$ cat config.mk
export PLATFORM = asap7
export DESIGN_NAME = adj_clock_divider_ctrl
export DESIGN_NICKNAME = d
export VERILOG_FILES = /design/src/rtl/adj_clock_divider_ctrl.sv
export SDC_FILE = /design/constraint.sdc
export NUM_CORES = 1
export LEC_CHECK = 0
export ABC_CLOCK_PERIOD_IN_PS = 290
export BUFFER_PORTS_ARGS = -buffer_cell BUFx3_ASAP7_75t_R
export CORE_UTILIZATION = 50
export CORNER = BC
export CTS_CLUSTER_DIAMETER = 15
export CTS_CLUSTER_SIZE = 20
export DETAILED_ROUTE_END_ITERATION = 8
export GPL_TIMING_DRIVEN = 0
export PLACE_DENSITY_LB_ADDON = 0.2
export SLEW_MARGIN = 30
export SYNTH_ARGS = -nofsm -noshare
export SYNTH_HDL_FRONTEND = slang
export SYNTH_SLANG_ARGS = --single-unit
$ cat constraint.sdc
# times in ps, capacitances in fF
create_clock -name ClkInput -period 290 [get_ports ClkInput]
set_clock_uncertainty 5 [all_clocks]
set_input_delay 58 -clock ClkInput [delete_from_list [all_inputs] [get_ports ClkInput]]
set_output_delay 58 -clock ClkInput [all_outputs]
set_load 2 [all_outputs]
$ cat src/rtl/adj_clock_divider_ctrl.sv
// Adjustable clock divider controller with a factor handshake.
// ClkOutput toggles every ActiveFactor+1 ClkInput cycles while running.
// A new factor offered while running is held as pending and takes effect at the
// next toggle, so no half-period ever mixes two factors. Dropping Enable stops
// the output cleanly: a low phase stops at once, a high phase completes first.
// Optional feature: define ADJ_CLOCK_DIVIDER_CTRL_EDGE_CNT_EN to add EdgeCount.
// Ports:
//   ClkInput   - clock, rising edge
//   ResetN     - asynchronous active-low reset
//   Enable     - 1 = run divider, 0 = stop cleanly
//   CfgValid   - new factor offered
//   CfgFactor  - offered factor
//   CfgReady   - factor accepted this cycle (IDLE, RUN)
//   ClkOutput  - divided clock, registered
//   Tick       - one-cycle pulse in the cycle ClkOutput changes
//   Busy       - controller is not IDLE
//   EdgeCount  - (optional) 16-bit count of Ticks, wrapping
module adj_clock_divider_ctrl #(
  parameter int unsigned INPUT_BIT_WIDTH = 8,
  parameter int unsigned RESET_FACTOR    = 255
) (
  input  logic                       ClkInput,
  input  logic                       ResetN,
  input  logic                       Enable,
  input  logic                       CfgValid,
  input  logic [INPUT_BIT_WIDTH-1:0] CfgFactor,
  output logic                       CfgReady,
  output logic                       ClkOutput,
  output logic                       Tick,
  output logic                       Busy
`ifdef ADJ_CLOCK_DIVIDER_CTRL_EDGE_CNT_EN
  ,
  output logic [15:0]                EdgeCount
`endif
);

  localparam int unsigned W = INPUT_BIT_WIDTH;

  typedef enum logic [1:0] {
    IDLE  = 2'd0,
    RUN   = 2'd1,
    PEND  = 2'd2,
    DRAIN = 2'd3
  } state_e;

  state_e         state_q, state_d;
  logic [W-1:0]   cnt_q, cnt_d;
  logic [W-1:0]   active_q, active_d;
  logic [W-1:0]   pending_q, pending_d;
  logic           pend_q, pend_d;
  logic           clk_out_q, clk_out_d;
  logic           tick_q, tick_d;
  logic           busy_q, busy_d;
  logic           ready_q, ready_d;

  logic           xfer;
  logic           due;

  assign xfer = CfgValid && ready_q;
  // Counter never exceeds active_q, so a factor of 2^W-1 cannot overflow it.
  assign due  = (cnt_q >= active_q);

  // State and datapath registers
  always_ff @(posedge ClkInput or negedge ResetN) begin
    if (!ResetN) begin
      state_q   <= IDLE;
      cnt_q     <= '0;
      active_q  <= W'(RESET_FACTOR);
      pending_q <= '0;
      pend_q    <= 1'b0;
      clk_out_q <= 1'b0;
      tick_q    <= 1'b0;
      busy_q    <= 1'b0;
      ready_q   <= 1'b1;
    end else begin
      state_q   <= state_d;
      cnt_q     <= cnt_d;
      active_q  <= active_d;
      pending_q <= pending_d;
      pend_q    <= pend_d;
      clk_out_q <= clk_out_d;
      tick_q    <= tick_d;
      busy_q    <= busy_d;
      ready_q   <= ready_d;
    end
  end

  // Next-state and datapath logic
  always_comb begin
    state_d   = state_q;
    cnt_d     = cnt_q;
    active_d  = active_q;
    pending_d = pending_q;
    pend_d    = pend_q;
    clk_out_d = clk_out_q;
    tick_d    = 1'b0;

    unique case (state_q)
      IDLE: begin
        cnt_d     = '0;
        clk_out_d = 1'b0;
        // Factor is written before RUN starts, so a coincident Enable uses it.
        if (xfer) active_d = CfgFactor;
        if (Enable) state_d = RUN;
      end

      RUN, PEND: begin
        if (state_q == RUN && xfer) begin
          pending_d = CfgFactor;
          pend_d    = 1'b1;
          state_d   = PEND;
        end
        if (!Enable && !clk_out_q) begin
          // Low phase: stop immediately without a toggle.
          state_d = IDLE;
          cnt_d   = '0;
        end else if (due) begin
          cnt_d     = '0;
          clk_out_d = !clk_out_q;
          tick_d    = 1'b1;
          if (!Enable) begin
            state_d = IDLE;
          end else if (state_q == PEND) begin
            active_d = pending_q;
            pend_d   = 1'b0;
            state_d  = RUN;
          end
        end else begin
          cnt_d = cnt_q + W'(1);
          if (!Enable) state_d = DRAIN;
        end
      end

      DRAIN: begin
        // High phase runs to full length with the old factor, then 1->0.
        if (due) begin
          cnt_d     = '0;
          clk_out_d = 1'b0;
          tick_d    = 1'b1;
          state_d   = IDLE;
        end else begin
          cnt_d = cnt_q + W'(1);
        end
      end

      default: state_d = IDLE;
    endcase

    // A pending factor is never dropped: apply it on the way into IDLE.
    if (state_d == IDLE && pend_d) begin
      active_d = pending_d;
      pend_d   = 1'b0;
    end

    busy_d  = (state_d != IDLE);
    ready_d = (state_d == IDLE) || (state_d == RUN);
  end

  assign ClkOutput = clk_out_q;
  assign Tick      = tick_q;
  assign Busy      = busy_q;
  assign CfgReady  = ready_q;

`ifdef ADJ_CLOCK_DIVIDER_CTRL_EDGE_CNT_EN
  logic [15:0] edge_cnt_q;

  // Counts Ticks; advances on the same edge Tick rises, wraps naturally.
  always_ff @(posedge ClkInput or negedge ResetN) begin
    if (!ResetN) begin
      edge_cnt_q <= '0;
    end else if (tick_d) begin
      edge_cnt_q <= edge_cnt_q + 16'd1;
    end
  end

  assign EdgeCount = edge_cnt_q;
`endif

endmodule

==> results.yml, run 1 <==
critical_path:
  slowest_delay_ps: 56
  path_delay_family: "compound AO/OA/AOI/OAI gates"
  cp_cell_sequence: "OA211x2, AO221x1, OAI22x1, AO31x2, BUFx12f, AO22x1, OA22x2"
  cp.arrival_ps: 255
  cp_max_fo: 10
  regToRegStartpoint: "cnt_q[1]$_DFF_PN0_"
  end_kind: "register"
  startpoint_type: "register"
  crit_start: "cnt_q[1]$_DFF_PN0_"
  crit_type: "reg2reg"
  slowest_stage: "DFFASRHQNx1"
  critPathBufInv: 1
  crit_required_ps: 309
timing:
  rsz0062_at_grt: "false"
  setup_slack_ps: 54.04
  fin_crit_sh_pct: 81.37
  setup_viol: 0
  finalHoldViolations: 0
  fin_crit_ps: 236.0
  report.final.slew_viol_count: 0
  relSlewSlack_pct: 74.63
  tns_ps: 0
  worst-slew-pin-transition_ps: 81.20
  timing.fmax_ghz: 4.238
clock_tree:
  cts_max_path_buffers: 2
  ctsHoldBuffers: 0
  tritoncts: "built"
  clk_pin_slew_ps: 21
  cts_sinks: 31
  cts_resized: 0
  htree_levels: 2
  ctsRootBufferMaster: "BUFx2"
  cts_buffers: 5
  postCtsSetupBuffers: 0
  clk_latency_ps: 37
placement:
  placed_area_um2: 31.49
  port_buffers: 14
  gp_congestion: 0.5040
  dp_hpwl_um: 326.7
  dp_slack_ps: 56.84
min_path:
  hold_class: "in2async"
routing:
  wl_m2_um: 173
  via_per_inst: 6.333
  num_vias: 1843
  wl_um: 444
  antenna_left: 0
  routedWlPerCell_um: 1.526
  drtPass1Iterations: 2
  drc: 0
  wl_m4_um: 30
  dr_wl_m3_um: 226
  initialDrtViolationCount: 41
logic_synthesis:
  synthAdderAreaFrac_pct: 0
  synth_comb_area_leader: "compound AO/OA/AOI/OAI gates"
  ys_ff_latch: 31
  syn_avg_cell_area_um2: 0.1480
  ys_types: 33
  yosysWarnings: 1
  synthCells: 185
  synth_xor_area_share_pct: 3.621
  yosysSeqAreaShare_pct: 42.92
  synth_compound_area_share_pct: 26.04
  syn_area_um2: 27.38
  synthSimpleGateAreaFrac_pct: 21.78
layout:
  mostFrequentLayoutCells: "DFFASRHQNx1, TIEHIx1, NAND2x1"
  regArea_um2: 11.75
  n_antenna_cell: 0
  syn2layout_area_growth_pct: 17.73
  nNetsFinal: 248
  stdcell_area_um2: 32.24
  fill_cells: 308
  multi_input_area_um2: 14.08
  drive_gt1_share_pct: 32.91
floorplanning:
  dieHeight_um: 9.400
  die-area_um2: 88.36
  die_w_um: 9.400
  core_area_um2: 53.54
  rows: 27
  initial_core_util_pct: 51.14
  io-pin-count: 16
status:
  status: "completed"
global_route:
  grt_pass1_vias: 1696
  grt_use_m3_pct: 13.52
  grt_pass1_wl_um: 747
  grt_overflow: 0
  grt_max_degree: 32
  grt_use_m4_pct: 2.375
  use_m2_pct: 14.73
  grt_usage_pct: 6.738
  grt_busiest_layer: "M2"
pwr:
  vdd_ir_drop_max_mv: 5.701
  power.density_nw_per_um2: 26740
  p_leak_nw: 15.64
job:
  max_cap_violations: 0
-- state kept, by name, indices dropped and copies added, names as in the netlist --
| name | cells |
|---|---|
| pending_q | 8 |
| active_q | 8 |
| pend_q | 1 |
| CfgReady | 1 |
| ClkOutput | 1 |
| Tick | 1 |
| state_q | 2 |
| Busy | 1 |
| cnt_q | 8 |
-- synthesized netlist by cell type, drive strengths merged --
| master | instances | area share (%) |
|---|---|---|
| XNOR2 | 4 | 2.4 |
| INV | 15 | 2.4 |
| AND2 | 4 | 1.3 |
| AOI22 | 1 | 0.53 |
| NAND2 | 29 | 9.7 |
| OA21 | 17 | 6.3 |
| TIEHI | 1 | 0.16 |
| BUF | 8 | 3.1 |
| OR4 | 1 | 0.37 |
| AND4 | 3 | 1.2 |
| OA211 | 2 | 0.85 |
| AND3 | 9 | 2.9 |
| DFFASRHQN | 31 | 43 |
| AO221 | 2 | 1.1 |
| OAI22 | 2 | 1.1 |
| OR2 | 6 | 1.9 |
| AO31 | 1 | 0.85 |
| AOI21 | 1 | 0.43 |
| OAI21 | 3 | 1.3 |
| AO32 | 1 | 0.48 |
| OA22 | 8 | 4.3 |
| OR3 | 4 | 1.3 |
| AO21 | 7 | 2.2 |
| XOR2 | 2 | 1.2 |
| NOR2 | 10 | 3.2 |
| AO211 | 1 | 0.85 |
| AO22 | 12 | 5.8 |
-- routing by layer --
layer,vias up,share of wire (%)
M1,709,-
M2,1029,39
M3,89,51
M4,16,6.8
M5,0,3.2
M6,0,0
M7,-,0
-- where the power goes --
group / leakage [nW] / switching, mW / internal, mW
logic: 11.6 / 0.222 / 0.248
clock network: 0.533 / 0.0527 / 0.0550
registers: 3.54 / 0.0532 / 0.230
total: 15.6 / 0.328 / 0.534
-- final timing paths --
path                                           end  slack (ps)  cells past startpoint
hold / removal                  cnt_q[5]$_DFF_PN0_          20                      1
min in group ClkInput       pending_q[5]$_DFF_PN0_          29                      2
hold reg to reg                   pend_q$_DFF_PN0_          42                      2
setup / recovery           active_q[6]$_DFFE_PN1P_          54                      7
max in group asynchronous       CfgReady$_DFF_PN1_         212                      1
setup reg to reg           active_q[6]$_DFFE_PN1P_          54                      7
-- logic make-up after synthesis --
| kind of cell | after synthesis |
|---|---|
| xor gates and xnor gates | 6 |
| buffers and inverters | 23 |
| AOI/OAI and AO/OA | 58 |
| other | 1 |
| and+or+nand+nor | 66 |
| DFF | 31 |
-- layout make-up --
cell class | instances | area share [%]
timing repair buffer | 14 | 3.799
tap | 54 | 4.885
multi-input combinational | 130 | 43.69
sequential | 31 | 36.45
buffer | 8 | 2.623
clock buffer | 8 | 2.307
tie | 31 | 4.206
inverter | 15 | 2.035
-- metrics by stage --
stage | power [mW] | utilization, % | cells | hold slack (ps)
floorplan | 0.7029 | - | 215 | 27.21
finish | 0.8620 | 60.21 | 291 | 20.47
global placement | 0.7565 | 58.82 | 283 | 40.75
detailed placement | 0.7576 | 58.82 | 283 | 41.34
CTS | 0.8643 | 60.21 | 291 | 22.99
global route | 0.8941 | 60.21 | 291 | 20.71
Power figures use the tool's default switching activity.
==> run 2, diff against run 1 <==
--- a/config.mk
+++ b/config.mk
@@ -5,7 +5,7 @@
 export SDC_FILE = /design/constraint.sdc
 export NUM_CORES = 1
 export LEC_CHECK = 0
-export ABC_CLOCK_PERIOD_IN_PS = 290
+export ABC_CLOCK_PERIOD_IN_PS = 240
 export BUFFER_PORTS_ARGS = -buffer_cell BUFx3_ASAP7_75t_R
 export CORE_UTILIZATION = 50
 export CORNER = BC
==> constraint.sdc (replaced) <==
# times in ps, capacitances in fF
create_clock -name ClkInput -period 240 [get_ports ClkInput]
set_clock_uncertainty 5 [all_clocks]
set_input_delay 48 -clock ClkInput [delete_from_list [all_inputs] [get_ports ClkInput]]
set_output_delay 48 -clock ClkInput [all_outputs]
set_load 2 [all_outputs]
==> run 2 against run 1 <==
Flip-flop and latch count is the same; utilization grew 0.82 points; first-iteration DRC count shrank 20%; total power grew 23%; wire length is the same; worst setup slack lost 45 ps; maximum frequency grew 2.2%; final area grew 1.4%; clock-buffer cell count is the same; non-clock buffer count grew 5.
==> results.yml, run 2 (same netlist as run 1, synthesis figures left out) <==
status:
  status: "completed"
layout:
  reg.largest.list: "active_q: 8 flops, cnt_q: 8 flops, pending_q: 8 flops"
  syn2layout_area_growth_pct: 19.33
  drive_gt1_share_pct: 34.30
  regArea_um2: 11.75
  nNetsFinal: 253
  multi_input_area_um2: 14.08
  n_antenna_cell: 0
  mostFrequentLayoutCells: "DFFASRHQNx1, TIEHIx1, NAND2x1"
  fill_cells: 311
  stdcell_area_um2: 32.67
timing:
  setup_viol: 0
  report.final.slew_viol_count: 0
  fin_crit_ps: 230.9
  fin_crit_sh_pct: 96.19
  tns_ps: 0
  relSlewSlack_pct: 72.74
  finalHoldViolations: 0
  worst-slew-pin-transition_ps: 87.22
  timing.fmax_ghz: 4.332
  rsz0062_at_grt: "false"
floorplanning:
  initial_core_util_pct: 51.14
  die_w_um: 9.400
  dieHeight_um: 9.400
  die-area_um2: 88.36
  io-pin-count: 16
  rows: 27
  core_area_um2: 53.54
critical_path:
  worst_r2r_path_depth: 8
  cp_cell_sequence: "XNOR2x1, AND2x2, AO32x2, AO21x1, AO31x2, BUFx12f, AO22x1, OA22x2"
  cp_max_fo: 10
  cp.arrival_ps: 252
  path_delay_family: "compound AO/OA/AOI/OAI gates"
  regToRegStartpoint: "active_q[6]$_DFFE_PN1P_"
  endpoint: "active_q[7]$_DFFE_PN1P_"
  crit_type: "reg2reg"
  end_kind: "register"
  r2r_slack_ps: 9
  timing.rr.end: "active_q[7]$_DFFE_PN1P_"
  critPathBufInv: 1
  startpoint_type: "register"
  slowest_stage: "DFFASRHQNx1"
  slowest_delay_ps: 53
  crit_required_ps: 261
  path_depth: 8
  crit_start: "active_q[6]$_DFFE_PN1P_"
global_route:
  grt_overflow: 0
  grt_usage_pct: 6.738
  grt_max_degree: 32
  grt_pass1_wl_um: 747
  grt_pass1_vias: 1696
routing:
  routedWlPerCell_um: 1.500
  num_vias: 1840
  wl_m2_um: 176
  routed.top_layer: "M5"
  initialDrtViolationCount: 33
  drc: 0
  via_per_inst: 6.216
  drtPass1Iterations: 4
  dr_wl_m3_um: 225
  wl_um: 444
  wl_m4_um: 28
  antenna_left: 0
pwr:
  p_leak_nw: 16.19
  vdd_ir_drop_max_mv: 7.302
  power.density_nw_per_um2: 32440
clock_tree:
  tritoncts: "built"
  cts_resized: 0
  clk_pin_slew_ps: 21
  clk_latency_ps: 37
  ctsRootBufferMaster: "BUFx2"
  htree_levels: 2
  cts_sinks: 31
  cts_max_path_buffers: 2
  cts_buffers: 5
placement:
  dp_hpwl_um: 326.7
  gp_congestion: 0.5040
  placed_area_um2: 31.49
  port_buffers: 14
min_path:
  hold_class: "in2async"
job:
  max_cap_violations: 0
## run 2: worst register-to-register path, stage by stage, from the launching register on
cell	delay, ps
DFFASRHQNx1	53
XNOR2x1	21
AND2x2	18
AO32x2	27
AO21x1	17
AO31x2	27
BUFx12f	20
AO22x1	17
OA22x2	16
## run 2: worst min path at each step
stage                                    end
after floorplan           CfgReady$_DFF_PN1_
after global placement      pend_q$_DFF_PN0_
after detailed placement    pend_q$_DFF_PN0_
after CTS                 cnt_q[5]$_DFF_PN0_
after global routing      cnt_q[5]$_DFF_PN0_
final                     cnt_q[5]$_DFF_PN0_
## run 2: timing repair
item                       4_1_cts  5_1_grt
setup endpoints to repair        0        8
hold buffers                     0        0
setup buffers                    0        5
## run 2: report_power, final
group | internal (mW) | leakage (nW) | switching (mW)
logic | 0.315 | 12.1 | 0.275
registers | 0.279 | 3.54 | 0.0609
clock network | 0.0665 | 0.533 | 0.0640
total | 0.660 | 16.2 | 0.400
## run 2: through the flow
| stage | util (%) | cells | power, mW | setup WS [ps] | hold slack (ps) |
|---|---|---|---|---|---|
| 3_5_place_dp | 58.82 | 283 | 0.9155 | 6.840 | 41.34 |
| 4_1_cts | 60.21 | 291 | 1.044 | 3.985 | 12.99 |
| 5_1_grt | 61.03 | 296 | 1.099 | 2.633 | 10.50 |
| 6_report | 61.03 | 296 | 1.060 | 9.150 | 9.095 |
| 3_3_place_gp | 58.82 | 283 | 0.9140 | 8.667 | 40.75 |
| 2_1_floorplan | - | 215 | 0.8493 | 17.95 | 17.21 |
## run 2: area by class of cell
cell class / count / area share, %
Timing Repair Buffer: 19 / 5.087
Sequential cell: 31 / 35.97
Multi-Input combinational cell: 130 / 43.11
Inverter: 15 / 2.008
Clock buffer: 8 / 2.276
Tap cell: 54 / 4.819
Buffer: 8 / 2.588
Tie cell: 31 / 4.150
## run 2: per-layer routing
metal	global-route usage [%]	vias up
M7	0	-
M6	0	0
M5	2.288	0
M4	2.375	16
M3	13.52	72
M2	14.73	1033
M1	-	719
==> run 3, diff against run 2 <==
--- a/config.mk
+++ b/config.mk
@@ -5,6 +5,7 @@
 export SDC_FILE = /design/constraint.sdc
 export NUM_CORES = 1
 export LEC_CHECK = 0
+export ABC_AREA = 1
 export ABC_CLOCK_PERIOD_IN_PS = 240
 export BUFFER_PORTS_ARGS = -buffer_cell BUFx3_ASAP7_75t_R
 export CORE_UTILIZATION = 50
==> run 3 against run 2 <==
The run now ends with negative setup slack unresolved; sequential power rose by 2%; register-to-register slack got worse by 27 ps; largest power group unchanged; clock power barely moved.
==> results.yml, run 3 <==
status:
  status: "complete, but fails checks"
  violations: "negative setup slack"
timing:
  fin_crit_sh_pct: 107.3
  fin_crit_ps: 257.6
  report.final.slew_viol_count: 0
  finalHoldViolations: 0
  worst-slew-pin-transition_ps: 76.43
  setup_viol: 9
  tns_ps: -136.1
  relSlewSlack_pct: 76.12
  timing.fmax_ghz: 3.882
  setup_slack_ps: -17.60
  rsz0062_at_grt: "true"
logic_synthesis:
  synth_compound_area_share_pct: 16.34
  synthAdderAreaFrac_pct: 0
  ys_ff_latch: 31
  syn_area_um2: 33.90
  ys_top_cells_by_area: "DFFASRHQNx1, NAND2x1, NAND3x1"
  synthCells: 267
  async_flop_share_pct: 100.0
  synthTopCellsByCount: "INVx1, NAND2x1, DFFASRHQNx1"
  yosysMostFrequentCell: "INVx1"
  syn_avg_cell_area_um2: 0.1270
  synthSimpleGateAreaFrac_pct: 37.76
  synth_xor_area_share_pct: 2.452
  yosysSeqAreaShare_pct: 34.67
  synth_comb_area_leader: "simple AND/OR/NAND/NOR gates"
  yosysWarnings: 1
  synth.top_cell.area_share_pct: 34.67
  ys_types: 26
  synth_ff_type: "DFFASRHQNx1"
  yosys.area.top_type: "DFFASRHQNx1"
routing:
  drc: 0
  initialDrtViolationCount: 21
  wl_um: 517
  num_vias: 2218
  drtPass1Iterations: 2
  via_per_inst: 5.559
  routedWlPerCell_um: 1.296
  antenna_left: 0
critical_path:
  crit_start: "active_q[7]$_DFFE_PN1P_"
  crit_type: "reg2reg"
  timing.rr.end: "active_q[2]$_DFFE_PN1P_"
  path_depth: 13
  startpoint_type: "register"
  regToRegStartpoint: "active_q[7]$_DFFE_PN1P_"
  cp.arrival_ps: 277
  cp_max_fo: 9
  slowest_stage: "DFFASRHQNx1"
  crit_top_cell: "NAND2x2"
  path_delay_family: "simple AND/OR/NAND/NOR gates"
  r2r_slack_ps: -18
  critPathBufInv: 3
  crit_required_ps: 259
  cp_cell_sequence: "XNOR2x1, NAND2x2, INVx3, NAND2x2, INVx2, AOI21x1, BUFx3, OAI21x1, AOI21x1, NAND2x2, OAI21x1, NAND2x1, NAND2x2"
  slowest_delay_ps: 53
  end_kind: "register"
  endpoint: "active_q[2]$_DFFE_PN1P_"
  worst_r2r_path_depth: 13
layout:
  stdcell_area_um2: 41.01
  mostFrequentLayoutCells: "INVx1, NAND2x1, DFFASRHQNx1, TIEHIx1, BUFx3"
  n_antenna_cell: 0
  nNetsFinal: 350
  fill_cells: 355
  drive_gt1_share_pct: 27.43
  final_common_cell: "INVx1"
  syn2layout_area_growth_pct: 20.99
  reg.largest.list: "active_q: 8 flops, cnt_q: 8 flops, pending_q: 8 flops"
placement:
  port_buffers: 14
  gp_congestion: 0.5614
  placed_area_um2: 38.23
  dp_hpwl_um: 388.2
floorplanning:
  dieHeight_um: 10.23
  die-area_um2: 104.7
  initial_core_util_pct: 51.32
  rows: 30
  io-pin-count: 16
  die_w_um: 10.23
  core_area_um2: 66.05
pwr:
  switching_power_mw: 0.7734
  p_comb_share_pct: 69.5
  p_int_mw: 0.7964
  switching_share_pct: 49.27
  power_frac_clock_pct: 8.4
  p_total_mw: 1.570
  p_seq_share_pct: 22.1
  p_leak_nw: 22.61
  power.density_nw_per_um2: 38270
  vdd_ir_drop_max_mv: 7.025
clock_tree:
  clk_pin_slew_ps: 20
  htree_levels: 2
  cts_buffers: 5
  cts_sinks: 31
  cts_max_path_buffers: 2
  clk_latency_ps: 37
  tritoncts: "built"
  ctsRootBufferMaster: "BUFx2"
  ctsHoldBuffers: 0
job:
  max_cap_violations: 0
global_route:
  grt_pass1_vias: 2102
  grt_usage_pct: 6.889
  grt_overflow: 0
  grt_pass1_wl_um: 906
  grt_max_degree: 32
min_path:
  hold_class: "in2async"
-- run 3: cell count changes after synthesis, moves of 9 or more --
cell,delta
NAND2x1,+13
NOR2x1,+18
NAND2x2,+9
OAI21x1,+13
AO22x1,-12
NAND3x1,+16
INVx1,+32
-- run 3: stage by stage --
| step | util [%] | worst slack (ps) | std cells | hold slack, ps |
|---|---|---|---|---|
| after global placement | 57.88 | -26.96 | 371 | 49.37 |
| after floorplan | - | -10.53 | 297 | 17.21 |
| after global routing | 62.10 | -27.00 | 399 | 11.26 |
| after detailed placement | 57.88 | -29.97 | 371 | 49.80 |
| final | 62.10 | -17.60 | 399 | 12.77 |
| after CTS | 61.70 | -19.62 | 396 | 12.97 |
-- run 3: repair_timing --
| action | CTS | global route |
|---|---|---|
| gates cloned | 1 | 0 |
| endpoints found under the setup margin | 10 | 9 |
| pin swaps | 7 | 2 |
| gates resized for setup | 3 | 0 |
| setup buffers | 16 | 3 |
-- run 3: power by group through the flow --
stage / Combinational (mW) / Sequential, mW / Clock [mW]
floorplan: 0.895 / 0.355 / 0
global placement: 0.976 / 0.360 / 0
detailed placement: 0.983 / 0.362 / 0
CTS: 1.09 / 0.348 / 0.135
global route: 1.14 / 0.351 / 0.140
finish: 1.09 / 0.347 / 0.132
-- run 3: worst min-delay path by stage --
stage                        endpoint  cells past startpoint
6_report               Tick$_DFF_PN0_                      1
5_1_grt          state_q[0]$_DFF_PN0_                      1
4_1_cts            cnt_q[4]$_DFF_PN0_                      1
3_5_place_dp   pending_q[0]$_DFF_PN0_                      2
3_3_place_gp   pending_q[7]$_DFF_PN0_                      2
2_1_floorplan      CfgReady$_DFF_PN1_                      0
-- run 3: routing by layer --
layer | global-route usage [%] | vias to the layer above | wire length [um]
M7 | 0 | - | 0
M6 | 0 | 0 | 0
M5 | 1.918 | 0 | 14
M4 | 2.404 | 13 | 31
M3 | 14.08 | 60 | 263
M2 | 15.14 | 1213 | 208
M1 | - | 932 | -
-- run 3: logic make-up (layout without fill, tap and decap cells) --
family	after synthesis	in the layout
AO/OA/AOI/OAI	52	52
XOR/XNOR	5	5
buffers and inverters	58	99
flip-flops	31	31
other	1	31
AND/OR/NAND/NOR	120	121
-- run 3: cell type report --
type	instances	area (um^2)	area share, %
buffer	5	0.5103	1.244
clock buffer	8	0.7436	1.813
inverter	53	2.464	6.008
multi-input combinational	178	19.44	47.39
sequential	31	11.75	28.65
tap	60	1.750	4.266
tie	31	1.356	3.306
timing repair buffer	33	3.003	7.323
